--- src/rtl/sample_rgb_pwm_if.sv ---
// Duty-triple handshake between a colour source and the RGB PWM block.
// The source holds duty_valid and the triple stable until it sees duty_ready.
interface sample_rgb_pwm_if;
   logic       duty_valid;
   logic       duty_ready;
   logic [7:0] duty_red;
   logic [7:0] duty_green;
   logic [7:0] duty_blue;

   modport master (
      output duty_valid, duty_red, duty_green, duty_blue,
      input  duty_ready
   );

   modport slave (
      input  duty_valid, duty_red, duty_green, duty_blue,
      output duty_ready
   );
endinterface

--- src/rtl/sample_rgb_pwm.sv ---
// Three-channel 8-bit PWM LED driver with a one-deep duty buffer applied at period boundaries.
// Pins lag pwm_cnt/enable by 1 clock; duty_ready drops while a triple is pending and returns after the next boundary.
module sample_rgb_pwm #(
   parameter int unsigned PRESCALE = 1
) (
   input  logic             clock,
   input  logic             reset,
   input  logic             enable,
   sample_rgb_pwm_if.slave  duty_if,
   output logic             period_start,
   output logic             led_red_n,
   output logic             led_green_n,
   output logic             led_blue_n
);

   localparam int unsigned PW = (PRESCALE > 1) ? $clog2(PRESCALE) : 1;
   localparam logic [PW-1:0] PRESC_MAX = PW'(PRESCALE - 1);

   logic [PW-1:0]   presc_cnt_q, presc_cnt_d;
   logic [7:0]      pwm_cnt_q, pwm_cnt_d;
   logic [2:0][7:0] act_q, act_d;
   logic [2:0][7:0] pend_q, pend_d;
   logic            pend_full_q, pend_full_d;
   logic            period_start_q, period_start_d;
   logic [2:0]      led_n_q, led_n_d;

   logic            tick;
   logic            boundary;
   logic            xfer;
   logic [2:0]      chan_on;

   always_comb begin
      tick     = (presc_cnt_q == PRESC_MAX);
      boundary = tick && (pwm_cnt_q == 8'hFF);
      xfer     = duty_if.duty_valid && !pend_full_q;

      presc_cnt_d = tick ? '0 : presc_cnt_q + PW'(1);
      pwm_cnt_d   = tick ? pwm_cnt_q + 8'd1 : pwm_cnt_q;

      // Transfer needs an empty buffer and load needs a full one, so the two never collide;
      // a transfer on a boundary cycle therefore only fills pending.
      pend_d      = pend_q;
      pend_full_d = pend_full_q;
      act_d       = act_q;
      if (boundary && pend_full_q) begin
         act_d       = pend_q;
         pend_full_d = 1'b0;
      end
      if (xfer) begin
         pend_d      = {duty_if.duty_blue, duty_if.duty_green, duty_if.duty_red};
         pend_full_d = 1'b1;
      end

      for (int i = 0; i < 3; i++) begin
         chan_on[i] = enable && (pwm_cnt_q < act_q[i]);
      end
      led_n_d        = ~chan_on;
      period_start_d = boundary;
   end

   always_ff @(posedge clock) begin
      if (reset) begin
         presc_cnt_q    <= '0;
         pwm_cnt_q      <= '0;
         act_q          <= '0;
         pend_q         <= '0;
         pend_full_q    <= 1'b0;
         period_start_q <= 1'b0;
         led_n_q        <= '1;
      end else begin
         presc_cnt_q    <= presc_cnt_d;
         pwm_cnt_q      <= pwm_cnt_d;
         act_q          <= act_d;
         pend_q         <= pend_d;
         pend_full_q    <= pend_full_d;
         period_start_q <= period_start_d;
         led_n_q        <= led_n_d;
      end
   end

   assign duty_if.duty_ready = ~pend_full_q;
   assign period_start       = period_start_q;
   assign led_red_n          = led_n_q[0];
   assign led_green_n        = led_n_q[1];
   assign led_blue_n         = led_n_q[2];

endmodule

--- src/flat_wrapper.sv ---
// flat-port wrapper written by rule: the top's interface ports become plain ports
module sample_rgb_pwm_flat 
#(
   parameter int unsigned PRESCALE = 1
)
  (clock, reset, enable, period_start, led_red_n, led_green_n, led_blue_n, duty_if_duty_valid, duty_if_duty_red, duty_if_duty_green, duty_if_duty_blue, duty_if_duty_ready);
  sample_rgb_pwm_if duty_if_i ();
  input  logic clock;
  input  logic reset;
  input  logic enable;
  output logic period_start;
  output logic led_red_n;
  output logic led_green_n;
  output logic led_blue_n;
  input wire logic [$bits(duty_if_i.duty_valid)-1:0] duty_if_duty_valid;
  input wire logic [$bits(duty_if_i.duty_red)-1:0] duty_if_duty_red;
  input wire logic [$bits(duty_if_i.duty_green)-1:0] duty_if_duty_green;
  input wire logic [$bits(duty_if_i.duty_blue)-1:0] duty_if_duty_blue;
  output wire logic [$bits(duty_if_i.duty_ready)-1:0] duty_if_duty_ready;
  assign duty_if_i.duty_valid = duty_if_duty_valid;
  assign duty_if_i.duty_red = duty_if_duty_red;
  assign duty_if_i.duty_green = duty_if_duty_green;
  assign duty_if_i.duty_blue = duty_if_duty_blue;
  assign duty_if_duty_ready = duty_if_i.duty_ready;
  sample_rgb_pwm #(.PRESCALE(PRESCALE)) u_core (.clock(clock), .reset(reset), .enable(enable), .duty_if(duty_if_i), .period_start(period_start), .led_red_n(led_red_n), .led_green_n(led_green_n), .led_blue_n(led_blue_n));
endmodule
--- config.mk ---
export PLATFORM = ihp-sg13g2
export DESIGN_NAME = sample_rgb_pwm_flat
export DESIGN_NICKNAME = d
export VERILOG_FILES = /design/src/rtl/sample_rgb_pwm_if.sv /design/src/rtl/sample_rgb_pwm.sv /design/src/flat_wrapper.sv
export SDC_FILE = /design/constraint.sdc
export NUM_CORES = 1
export LEC_CHECK = 0
export ABC_AREA = 1
export BUFFER_PORTS_ARGS = -buffer_cell sg13g2_buf_2
export CORE_MARGIN = 20
export CORE_UTILIZATION = 41
export CTS_CLUSTER_SIZE = 4
export DETAILED_ROUTE_END_ITERATION = 16
export HOLD_SLACK_MARGIN = 0.15
export PLACE_DENSITY = 0.57
export SYNTH_ARGS = -nofsm -noshare
export SYNTH_HDL_FRONTEND = slang
export SYNTH_SLANG_ARGS = --single-unit
--- constraint.sdc ---
create_clock -name clock -period 3.75 [get_ports clock]
set_input_delay 0.375 -clock clock [delete_from_list [all_inputs] [get_ports clock]]
set_output_delay 0.375 -clock clock [all_outputs]
set_load 0.05 [all_outputs]
=== Yosys cells after proc, flatten, opt, wreduce, memory -nomap -nowiden ===
Cells that the tools add are included.

* Output and inout port bits: 5
* Register bits: 62
* Logic and storage cells: 31

* Bitwise logic cells: 3
* Add/sub/neg operators: 2
* Reduce and logical (&&, ||, !) cells: 9
* Multiplexer cells: 2
* Eq/ne operators: 1
* $lt $le $gt $ge: 3

{| class="wikitable"
|+ Operator list
! kind !! number
|-
| < comparator 8 bit || 3
|-
| adder 8 x 1 -> 8 bit, second input constant || 1
|-
| == test 8 bit, second input constant || 1
|-
| logical AND 1 bit || 6
|-
| inverter 3 bit || 1
|-
| two-way mux 1 bit || 2
|-
| inverter 1 bit || 2
|-
| nonzero test 2 bit || 1
|-
| OR reduction 2 bit || 1
|-
| adder 1 bit, second input constant || 1
|-
| zero test 1 bit || 1
|}

=== Logic depth before layout (Yosys ltp) ===
Gate-level depths: netlist of the first run.

* Depth after elaboration: 5
* Gate-level depth with buffers: 11
* Gate-level depth less buffers: 11

=== Least setup slack after synthesis of the first run ===
OpenSTA, ideal clock, no wires.

* Path kind: register to register
* From: reg u_core.pwm_cnt_q[1]
* To: reg u_core.act_q[9] (netlist bit)
* Data required time: 3,631 ps
* Setup slack: 2,496 ps
* Library setup time: 119 ps
* Cell stages (with the launch flop): 10
* Arrival: 1,134 ps
* Path through: dfrbpq_1 > nand3_1 > nor3_2 > nand3_1 > nor2b_2 > buf_8 > nand2_2 > buf_4 > nand2_1 > nor2b_2

* Word-level cells in the longest chain between the ends: 3

{| class="wikitable"
|+ RTL lines
! what !! RTL line !! RTL
|-
| start, declared || sample_rgb_pwm.sv:20 || <nowiki>logic [7:0] pwm_cnt_q, pwm_cnt_d;</nowiki>
|-
| start signal, assigned || sample_rgb_pwm.sv:72 || <nowiki>pwm_cnt_q <= pwm_cnt_d;</nowiki>
|-
| == test 8 bit || sample_rgb_pwm.sv:34 || <nowiki>boundary = tick && (pwm_cnt_q == 8'hFF);</nowiki>
|-
| logical AND 1 bit || sample_rgb_pwm.sv:34 ||
|-
| logical AND 1 bit || sample_rgb_pwm.sv:45 || <nowiki>if (boundary && pend_full_q) begin</nowiki>
|-
| end signal, assigned || sample_rgb_pwm.sv:73 || <nowiki>act_q <= act_d;</nowiki>
|-
| end, declared || sample_rgb_pwm.sv:21 || <nowiki>logic [2:0][7:0] act_q, act_d;</nowiki>
|}

Every way passes these cells.
A chain may end at the register's enable or synchronous reset.

=== Final worst setup path of the first run ===
* From: reg u_core.pwm_cnt_q[1]
* To: reg u_core.act_q[1] (netlist bit)

Same word-level chain as after synthesis.

==> results of run 1 <==
state kept, by name (all words and copies together), names as in the netlist:
signal	count
u_core.act_q	24
u_core.led_n_q	3
u_core.pend_full_q	1
u_core.pend_q	24
u_core.period_start	1
u_core.presc_cnt_q	1
u_core.pwm_cnt_q	8
layer usage:
metal	vias to the layer above	GRT usage, %	routed length (um)	part of all wire (%)
Metal5	-	0	4	0.044
Metal4	2	0	69	0.75
Metal3	22	9.88	4390	48
Metal2	1036	12.6	4720	51
Metal1	1446	-	-	-
cells in the final DEF (no fill, tap or decap):
master	count
o21ai_1	29
nand2_1	61
nor2b_2	11
nand2_2	11
tiehi	62
tielo	1
buf_4	1
buf_1	24
a21oi_1	28
nor3_1	9
a22oi_1	16
nor3_2	1
nor2_1	15
buf_8	16
nand2b_1	4
buf_2	32
nor2b_1	15
inv_1	84
inv_2	1
nand3_1	26
dfrbpq_1	62
final timing paths:
kind	slack, ps	startpoint	endpoint	cells past startpoint
setup / recovery	2070	u_core.pwm_cnt_q[1]	u_core.act_q[1]	9
hold / removal	190	reset	u_core.pwm_cnt_q[0]	2
setup reg to reg	2070	u_core.pwm_cnt_q[1]	u_core.act_q[1]	9
hold reg to reg	330	u_core.pend_q[2]	u_core.pend_q[2]	2
per-stage QoR:
step | hold slack (ps) | instances | setup slack, ps | area [um^2] | total power (uW)
after floorplan | 305 | 453 | 2500 | 6140 | 972
after global placement | 319 | 490 | 2130 | 6420 | 995
after detailed placement | 324 | 490 | 2070 | 6420 | 996
after CTS | 179 | 509 | 2050 | 6820 | 1510
after global routing | 159 | 509 | 1850 | 6820 | 1550
final | 186 | 509 | 2070 | 6820 | 1500
final cells by class:
cell class / instances / area (um^2)
multi-input cells: 226 / 2010
clock inverters: 2 / 10.9
clock buffers: 17 / 392
flip-flops and latches: 62 / 3040
tie cells: 63 / 457
inverters: 83 / 454
repair buffers: 56 / 464
fillers: 804 / 6510
power breakdown:
part	switching (uW)	internal [uW]
Combinational	41.3	22.3
Clock	185	322
Sequential	8.86	915
Total	235	1260
critical path, cell delays in order (launching register included):
cell and delay (ps):
dfrbpq_1 240, nand3_1 170, nor3_2 160, nand3_1 200
nor2b_2 170, nand2_2 140, buf_1 160, buf_1 170
nand2_1 70, nor2b_2 100
cell usage after synthesis:
| library cell | n |
|---|---|
| dfrbpq_1 | 62 |
| nand2_2 | 11 |
| tielo | 1 |
| nand3_1 | 26 |
| o21ai_1 | 29 |
| nor2b_1 | 15 |
| nor3_2 | 1 |
| inv_2 | 1 |
| nor2_1 | 15 |
| nor3_1 | 9 |
| nor2b_2 | 11 |
| buf_1 | 13 |
| a22oi_1 | 16 |
| inv_1 | 82 |
| buf_8 | 2 |
| tiehi | 1 |
| buf_2 | 3 |
| a21oi_1 | 28 |
| nand2_1 | 61 |
| buf_4 | 1 |
| nand2b_1 | 4 |
cell families after synthesis:
kind of cell | after synthesis
DFF | 62
and+or+nand+nor | 153
other | 2
buffers and inverters | 102
AOI/OAI and AO/OA | 73
==> flow_metrics.env, run 1 <==
export IMPL_outcome="finished with violations"
export IMPL_violations="max-fanout violations"
export IMPL_worst_pin_slew_ps=340
export IMPL_wirelength_mm=9.18
export IMPL_synth_comb_area_leader="simple AND/OR/NAND/NOR gates"
export IMPL_finalWeightedCongestion=0.496
export IMPL_start_util_pct=42.7
export IMPL_synth_simple_area_share_pct=23.1
export IMPL_tapCellCount=0
export IMPL_clk_latency_ps=330
export IMPL_postCtsSetupBuffers=0
export IMPL_finalHoldViolations=0
export IMPL_drtIter0Drc=92
export IMPL_fin_util_pct=51.2
export IMPL_powerDensity_nw_per_um2=219
export IMPL_total_leakage_power_uw=0.432
export IMPL_ios=33
export IMPL_drive_gt1_share_pct=14.3
export IMPL_cts_buffers=17
export IMPL_max_slew_margin_pct=86.4
export IMPL_synthDistinctLibCells=21
export IMPL_endpoint_kind="flip-flop"
export IMPL_fin_crit_sh_pct=44.9
export IMPL_arrival_ps=1900
export IMPL_grt_usage_pct=5.55
export IMPL_htreeDepth=4
export IMPL_period_needed_ps=1680
export IMPL_synth_xor_area_share_pct=0
export IMPL_max_freq_ghz=0.594
export IMPL_drv_fanout=1
export IMPL_yosysWarnings=1
export IMPL_muxShareOfSynthArea_pct=0
export IMPL_yosys_top_cells_area="dfrbpq_1, inv_1, nand2_1, o21ai_1, a21oi_1"
export IMPL_grt_pass1_wl_mm=15.2
export IMPL_cts_root_buf="buf_4"
export IMPL_yosysTopAreaCellShare_pct=53.3
export IMPL_syn_instance_count=392
export IMPL_critPathMaxFanout=8
export IMPL_clockBufferDepth=2
export IMPL_ys_ff_latch=62
export IMPL_finalMaxSlewViolations=0
export IMPL_ys_seq_area_share_pct=53.3
export IMPL_tns_ps=0
export IMPL_cp_start_kind="flip-flop"
export IMPL_viasPerCell=4.92
export IMPL_avgSynthCellArea_um2=14.5
export IMPL_maxCapViolCount=0
export IMPL_grt_ovfl_total=0
export IMPL_num_nets_final=537
export IMPL_tritoncts="built"
export IMPL_rows=30
export IMPL_irDropWorstVdd_uv=2110
export IMPL_cts_repair_resized=0
export IMPL_area_growth_pct=19.8
export IMPL_critical_path_required_ps=3960
export IMPL_rsz0062_at_grt="false"
export IMPL_grt_pass1_vias=2688
export IMPL_clkTransAtPathRegs_ps=30
export IMPL_dp_hpwl_mm=7.27
export IMPL_diodes=0
export IMPL_syn_cell_area_um2=5700
export IMPL_die_h_um=158
export IMPL_post_drt_wl_per_cell_um=18.0
export IMPL_synth_compound_area_share_pct=12.1
export IMPL_coreArea_um2=13300
export IMPL_ant_nets=0
export IMPL_antenna_found_initial=0
export IMPL_min_path_type="input port to flip-flop"
export IMPL_crit_type="flip-flop to flip-flop"
export IMPL_cts_sinks=62
export IMPL_ctsHoldBuffers=0
export IMPL_io_buffers=32
export IMPL_finClkSkew_ps=4.34
export IMPL_grt_start_max_net_pins=17
export IMPL_via_count=2506
export IMPL_finalSetupViolations=0
export IMPL_dr_pass1_iters=4
export IMPL_fp_dieArea_um2=24900
export IMPL_synth_top_cell_by_area="dfrbpq_1"
export IMPL_drc_errors=0
export IMPL_dieWidth_um=158
(Power assumes the default switching activity.)
==> run 2, diff against run 1 <==
--- a/config.mk
+++ b/config.mk
@@ -5,7 +5,7 @@
 export SDC_FILE = /design/constraint.sdc
 export NUM_CORES = 1
 export LEC_CHECK = 0
-export ABC_AREA = 1
+export ABC_AREA = 0
 export BUFFER_PORTS_ARGS = -buffer_cell sg13g2_buf_2
 export CORE_MARGIN = 20
 export CORE_UTILIZATION = 41
==> constraint.sdc (replaced) <==
create_clock -name clock -period 1.6 [get_ports clock]
set_input_delay 0.16 -clock clock [delete_from_list [all_inputs] [get_ports clock]]
set_output_delay 0.16 -clock clock [all_outputs]
set_load 0.05 [all_outputs]
==> flow_metrics.env, run 2 <==
export IMPL_outcome="finished with violations"
export IMPL_violations="max-fanout violations"
export IMPL_start_util_pct=42.2
export IMPL_whs_ps=167
export IMPL_dp_hpwl_mm=7.39
export IMPL_pre_cts_slack_ps=240
export IMPL_avgSynthCellArea_um2=16.9
export IMPL_yosysWarnings=1
export IMPL_viasPerCell=5.12
export IMPL_num_nets_final=505
export IMPL_synth_top_cell_by_area="dfrbpq_1"
export IMPL_finalMaxSlewViolations=0
export IMPL_rows=30
export IMPL_total_leakage_power_uw=0.419
export IMPL_holdPathEnd="u_core.led_n_q[2]"
export IMPL_cts_root_buf="buf_4"
export IMPL_cp_start_kind="flip-flop"
export IMPL_fin_util_pct=53.9
export IMPL_cts_repair_resized=0
export IMPL_synthTopCellsByCount="nand2_1, dfrbpq_1, a21oi_1"
export IMPL_synth_most_common_cell="nand2_1"
export IMPL_diodes=0
export IMPL_final_cell_mix="nand2_1, dfrbpq_1, tiehi"
export IMPL_ys_ff_latch=62
export IMPL_cts_buffers=17
export IMPL_finClkSkew_ps=3.22
export IMPL_syn_cell_area_um2=5560
export IMPL_htreeDepth=4
export IMPL_postCtsSetupBuffers=0
export IMPL_p_switching_uw=519
export IMPL_drive_gt1_share_pct=18.9
export IMPL_grt_ovfl_total=0
export IMPL_drtIter0Drc=81
export IMPL_period_needed_ps=1360
export IMPL_max_slew_margin_pct=87.8
export IMPL_rsz0062_at_grt="false"
export IMPL_irDropWorstVdd_uv=9180
export IMPL_place_area_um2=6250
export IMPL_grt_pass1_vias=2548
export IMPL_tns_ps=0
export IMPL_tritoncts="built"
export IMPL_grt_start_max_net_pins=17
export IMPL_arrival_ps=1550
export IMPL_holdCritStartpoint="enable"
export IMPL_drv_fanout=1
export IMPL_cts_sinks=62
export IMPL_fin_crit_sh_pct=84.7
export IMPL_final_common_cell="nand2_1"
export IMPL_ctsHoldBuffers=27
export IMPL_powerDensity_nw_per_um2=491
export IMPL_switching_share_pct=14.9
export IMPL_fp_dieArea_um2=24500
export IMPL_reg_top3="u_core.act_q: 24 flops, u_core.pend_q: 24 flops, u_core.pwm_cnt_q: 8 flops"
export IMPL_internal_power_uw=2970
export IMPL_io_buffers=32
export IMPL_timing_rr_end="u_core.act_q[0]"
export IMPL_clkTransAtPathRegs_ps=30
export IMPL_synth_top_flop_cell="dfrbpq_1"
export IMPL_fin_area_um2=7090
export IMPL_critical_path_required_ps=1790
export IMPL_critPathMaxFanout=8
export IMPL_dr_pass1_iters=4
export IMPL_clockPowerShare_pct=33.7
export IMPL_syn_instance_count=329
export IMPL_crit_type="flip-flop to flip-flop"
export IMPL_r2r_slack_ps=240
export IMPL_p_seq_share_pct=61.7
export IMPL_die_h_um=156
export IMPL_area_growth_pct=27.6
export IMPL_layout_setup_ws_ps=245
export IMPL_share_comb_of_total_power_pct=4.6
export IMPL_grt_pass1_wl_mm=15.5
export IMPL_tapCellCount=0
export IMPL_min_path_type="input port to flip-flop"
export IMPL_antenna_found_initial=0
export IMPL_finalWeightedCongestion=0.491
export IMPL_r2r_start="u_core.pwm_cnt_q[0]"
export IMPL_via_count=2441
export IMPL_synthDistinctLibCells=30
export IMPL_clk_latency_ps=320
export IMPL_post_drt_wl_per_cell_um=19.8
export IMPL_ys_seq_area_share_pct=54.6
export IMPL_holdPathStages=4
export IMPL_endpoint_kind="flip-flop"
export IMPL_drc_errors=0
export IMPL_yosys_top_cells_area="dfrbpq_1, nand2_1, a21oi_2, a21oi_1, nand2_2"
export IMPL_finalHoldViolations=0
export IMPL_coreArea_um2=13200
export IMPL_reg2reg_depth=6
export IMPL_wirelength_mm=9.46
export IMPL_dieWidth_um=156
export IMPL_max_freq_ghz=0.738
export IMPL_ant_nets=0
export IMPL_clockBufferDepth=2
export IMPL_finalSetupViolations=0
export IMPL_worst_pin_slew_ps=306
export IMPL_maxCapViolCount=0
export IMPL_grt_usage_pct=5.66
export IMPL_yosysTopAreaCellShare_pct=54.6
export IMPL_ios=33
==> run 2: critical path, stage by stage (launching register included) <==
cell	delay, ps
dfrbpq_1	210
nor2b_2	200
and3_2	210
and3_1	200
buf_1	240
nand2_1	110
a21oi_1	70
==> run 2: logic make-up (layout without fill, tap and decap cells) <==
kind of cell	Yosys count	count (layout)	share of synthesized area, %
AOI/OAI and AO/OA	69	69	13.9
xor gates and xnor gates	7	7	1.83
buffers and inverters	31	118	5.58
DFF	62	62	54.6
other	2	63	0.261
and+or+nand+nor	158	158	23.8
==> run 2: area by class of cell <==
| class | instances | area (um^2) |
|---|---|---|
| Clock buffer | 17 | 392 |
| Clock inverter | 2 | 10.9 |
| Fill cell | 742 | 6080 |
| Inverter | 13 | 70.8 |
| Multi-Input combinational cell | 234 | 2200 |
| Sequential cell | 62 | 3040 |
| Tie cell | 63 | 457 |
| Timing Repair Buffer | 86 | 929 |
==> run 2: routing by layer <==
layer	vias up	global-route usage (%)	wire length, um
Metal1	1361	-	-
Metal2	1063	14.4	5170
Metal3	17	8.86	4160
Metal4	0	0	126
Metal5	-	0	0
==> run 2: worst max path at each step <==
| stage | depth (start not counted) | slack, ps | from | to |
|---|---|---|---|---|
| floorplan | 7 | 540 | u_core.pwm_cnt_q[0] | u_core.act_q[11] |
| global placement | 6 | 290 | u_core.pwm_cnt_q[0] | u_core.act_q[0] |
| detailed placement | 6 | 240 | u_core.pwm_cnt_q[0] | u_core.act_q[0] |
| CTS | 6 | 230 | u_core.pwm_cnt_q[0] | u_core.act_q[0] |
| global route | 6 | 130 | u_core.pwm_cnt_q[1] | u_core.act_q[0] |
| finish | 6 | 240 | u_core.pwm_cnt_q[0] | u_core.act_q[0] |
==> run 2: power by group through the flow <==
stage	Sequential, uW	Clock [uW]	Combinational [uW]
floorplan	2160	0	75.6
global placement	2170	0	117
detailed placement	2170	0	119
CTS	2150	1200	159
global route	2150	1260	180
finish	2150	1170	161
==> run 2: stage by stage <==
stage                     std cells  power [uW]
after global routing            477        3600
after global placement          431        2290
after CTS                       477        3510
after floorplan                 390        2240
after detailed placement        431        2290
final                           477        3490
==> run 3, diff against run 2 <==
--- a/config.mk
+++ b/config.mk
@@ -12,7 +12,7 @@
 export CTS_CLUSTER_SIZE = 4
 export DETAILED_ROUTE_END_ITERATION = 16
 export HOLD_SLACK_MARGIN = 0.15
-export PLACE_DENSITY = 0.57
+export PLACE_DENSITY = 0.6
 export SYNTH_ARGS = -nofsm -noshare
 export SYNTH_HDL_FRONTEND = slang
 export SYNTH_SLANG_ARGS = --single-unit
==> constraint.sdc (replaced) <==
create_clock -name clock -period 1.21 [get_ports clock]
set_input_delay 0.121 -clock clock [delete_from_list [all_inputs] [get_ports clock]]
set_output_delay 0.121 -clock clock [all_outputs]
set_load 0.05 [all_outputs]
==> flow_metrics.env, run 3 (same netlist as run 2, synthesis figures left out) <==
export IMPL_area_growth_pct=30.6
export IMPL_worst_pin_slew_ps=343
export IMPL_dr_pass1_iters=4
export IMPL_holdPathStages=2
export IMPL_finalWeightedCongestion=0.486
export IMPL_dp_hpwl_mm=7.21
export IMPL_cts_sinks=62
export IMPL_slowest_stage="and3_2"
export IMPL_finalSetupViolations=0
export IMPL_drive_gt1_share_pct=20.1
export IMPL_ios=33
export IMPL_grt_pass1_wl_mm=15.9
export IMPL_wirelength_mm=9.51
export IMPL_final_cell_mix="nand2_1, dfrbpq_1, tiehi"
export IMPL_outcome="finished with violations"
export IMPL_maxCapViolCount=0
export IMPL_crit_type="flip-flop to flip-flop"
export IMPL_tritoncts="built"
export IMPL_viasPerCell=5.16
export IMPL_die_h_um=156
export IMPL_max_slew_margin_pct=86.3
export IMPL_endpoint_kind="flip-flop"
export IMPL_r2r_slack_ps=110
export IMPL_finalHoldViolations=0
export IMPL_critical_path_required_ps=1400
export IMPL_start_util_pct=42.2
export IMPL_layout_setup_ws_ps=106
export IMPL_drc_errors=0
export IMPL_clkTransAtPathRegs_ps=30
export IMPL_max_freq_ghz=0.906
export IMPL_period_needed_ps=1100
export IMPL_dieWidth_um=156
export IMPL_powerDensity_nw_per_um2=637
export IMPL_finalMaxSlewViolations=0
export IMPL_drtIter0Drc=86
export IMPL_post_drt_wl_per_cell_um=19.5
export IMPL_final_common_cell="nand2_1"
export IMPL_drv_fanout=1
export IMPL_critPathMaxFanout=8
export IMPL_via_count=2517
export IMPL_total_leakage_power_uw=0.406
export IMPL_clockPowerShare_pct=33.7
export IMPL_r2r_start="u_core.pwm_cnt_q[6]"
export IMPL_clk_latency_ps=330
export IMPL_htreeDepth=4
export IMPL_timing_rr_end="u_core.act_q[4]"
export IMPL_diodes=0
export IMPL_postCtsSetupBuffers=0
export IMPL_grt_usage_pct=5.86
export IMPL_fp_dieArea_um2=24500
export IMPL_p_switching_uw=693
export IMPL_finClkSkew_ps=6.24
export IMPL_pre_cts_slack_ps=58.9
export IMPL_cts_root_buf="buf_4"
export IMPL_grt_start_max_net_pins=17
export IMPL_switching_share_pct=15.0
export IMPL_worst_path_most_repeated_cell="and3_2"
export IMPL_internal_power_uw=3930
export IMPL_violations="max-fanout violations"
export IMPL_grt_pass1_vias=2613
export IMPL_coreArea_um2=13200
export IMPL_num_nets_final=516
export IMPL_ant_nets=0
export IMPL_p_seq_share_pct=61.4
export IMPL_io_buffers=32
export IMPL_irDropWorstVdd_uv=17600
export IMPL_min_path_type="flip-flop to flip-flop"
export IMPL_holdCritStartpoint="u_core.pend_q[15]"
export IMPL_antenna_found_initial=0
export IMPL_slowest_delay_ps=230
export IMPL_cp_cell_sequence="and4_1 -> and3_2 -> and3_2 -> buf_8 -> nand2_1 -> a21oi_1"
export IMPL_cp_start_kind="flip-flop"
export IMPL_reg2reg_depth=6
export IMPL_clockBufferDepth=2
export IMPL_rows=30
export IMPL_tns_ps=0
export IMPL_fin_crit_sh_pct=91.2
export IMPL_arrival_ps=1300
export IMPL_cts_buffers=17
export IMPL_reg_top3="u_core.act_q: 24 flops, u_core.pend_q: 24 flops, u_core.pwm_cnt_q: 8 flops"
export IMPL_rsz0062_at_grt="false"
export IMPL_share_comb_of_total_power_pct=4.9
export IMPL_holdPathEnd="u_core.act_q[15]"
export IMPL_tapCellCount=0
export IMPL_grt_ovfl_total=0
==> run 3: cell count changes in the layout (fill, tap and decap cells not counted), sizes merged <==
cell	before	now
buf	76	87
==> run 3: through the flow <==
step	power [uW]	hold WS, ps	cells	area (um^2)	utilization [%]
after floorplan	2960	227	390	6000	-
after global placement	3040	281	442	6420	48.7
after detailed placement	3040	283	442	6420	48.7
after CTS	4670	291	488	7260	55.1
after global routing	4780	304	488	7260	55.1
final	4630	290	488	7260	55.1
==> run 3: worst max-delay path, delay by kind of cell, from the launching register on <==
family	cells	cell delay, ps
AO/OA/AOI/OAI	1	70
buffers and inverters	1	120
flip-flops	1	180
AND/OR/NAND/NOR	4	610
==> run 3: timing repair <==
item | CTS | global route
hold buffers | 27 | 0
endpoints found under the hold margin | 33 | 0
endpoints found under the setup margin | 0 | 5
resized for setup | 0 | 1
==> run 3: power groups by stage <==
stage / Sequential, uW / Combinational (uW) / Clock [uW]
global placement: 2870 / 172 / 0
global route: 2840 / 258 / 1680
floorplan: 2860 / 99.9 / 0
CTS: 2840 / 227 / 1600
finish: 2840 / 229 / 1560
detailed placement: 2870 / 174 / 0
==> run 3: cell type report <==
type                       count  area (um^2)
clock buffer                  17          392
clock inverter                 2         10.9
fill                         751         5910
inverter                      13         70.8
multi-input combinational    234         2200
sequential                    62         3040
tie                           63          457
timing repair buffer          97         1090
==> run 3: worst max-delay path by stage <==
stage                              startpoint               end  slack (ps)  cells past startpoint
after floorplan           u_core.pwm_cnt_q[0]  u_core.act_q[11]         150                      7
after global placement    u_core.pwm_cnt_q[6]   u_core.act_q[2]          80                      6
after detailed placement  u_core.pwm_cnt_q[6]   u_core.act_q[4]          60                      6
after CTS                 u_core.pwm_cnt_q[6]   u_core.act_q[4]          40                      6
after global routing      u_core.pwm_cnt_q[6]   u_core.act_q[2]          50                      6
final                     u_core.pwm_cnt_q[6]   u_core.act_q[4]         110                      6
==> run 3: metal layers <==
layer / routed length, um / share of wire [%] / track usage (%) / vias to the layer above
Metal5: 14 / 0.15 / 0 / -
Metal4: 232 / 2.4 / 0.0950 / 4
Metal3: 4090 / 43 / 9.09 / 50
Metal2: 5180 / 54 / 14.9 / 1070
Metal1: - / - / - / 1393
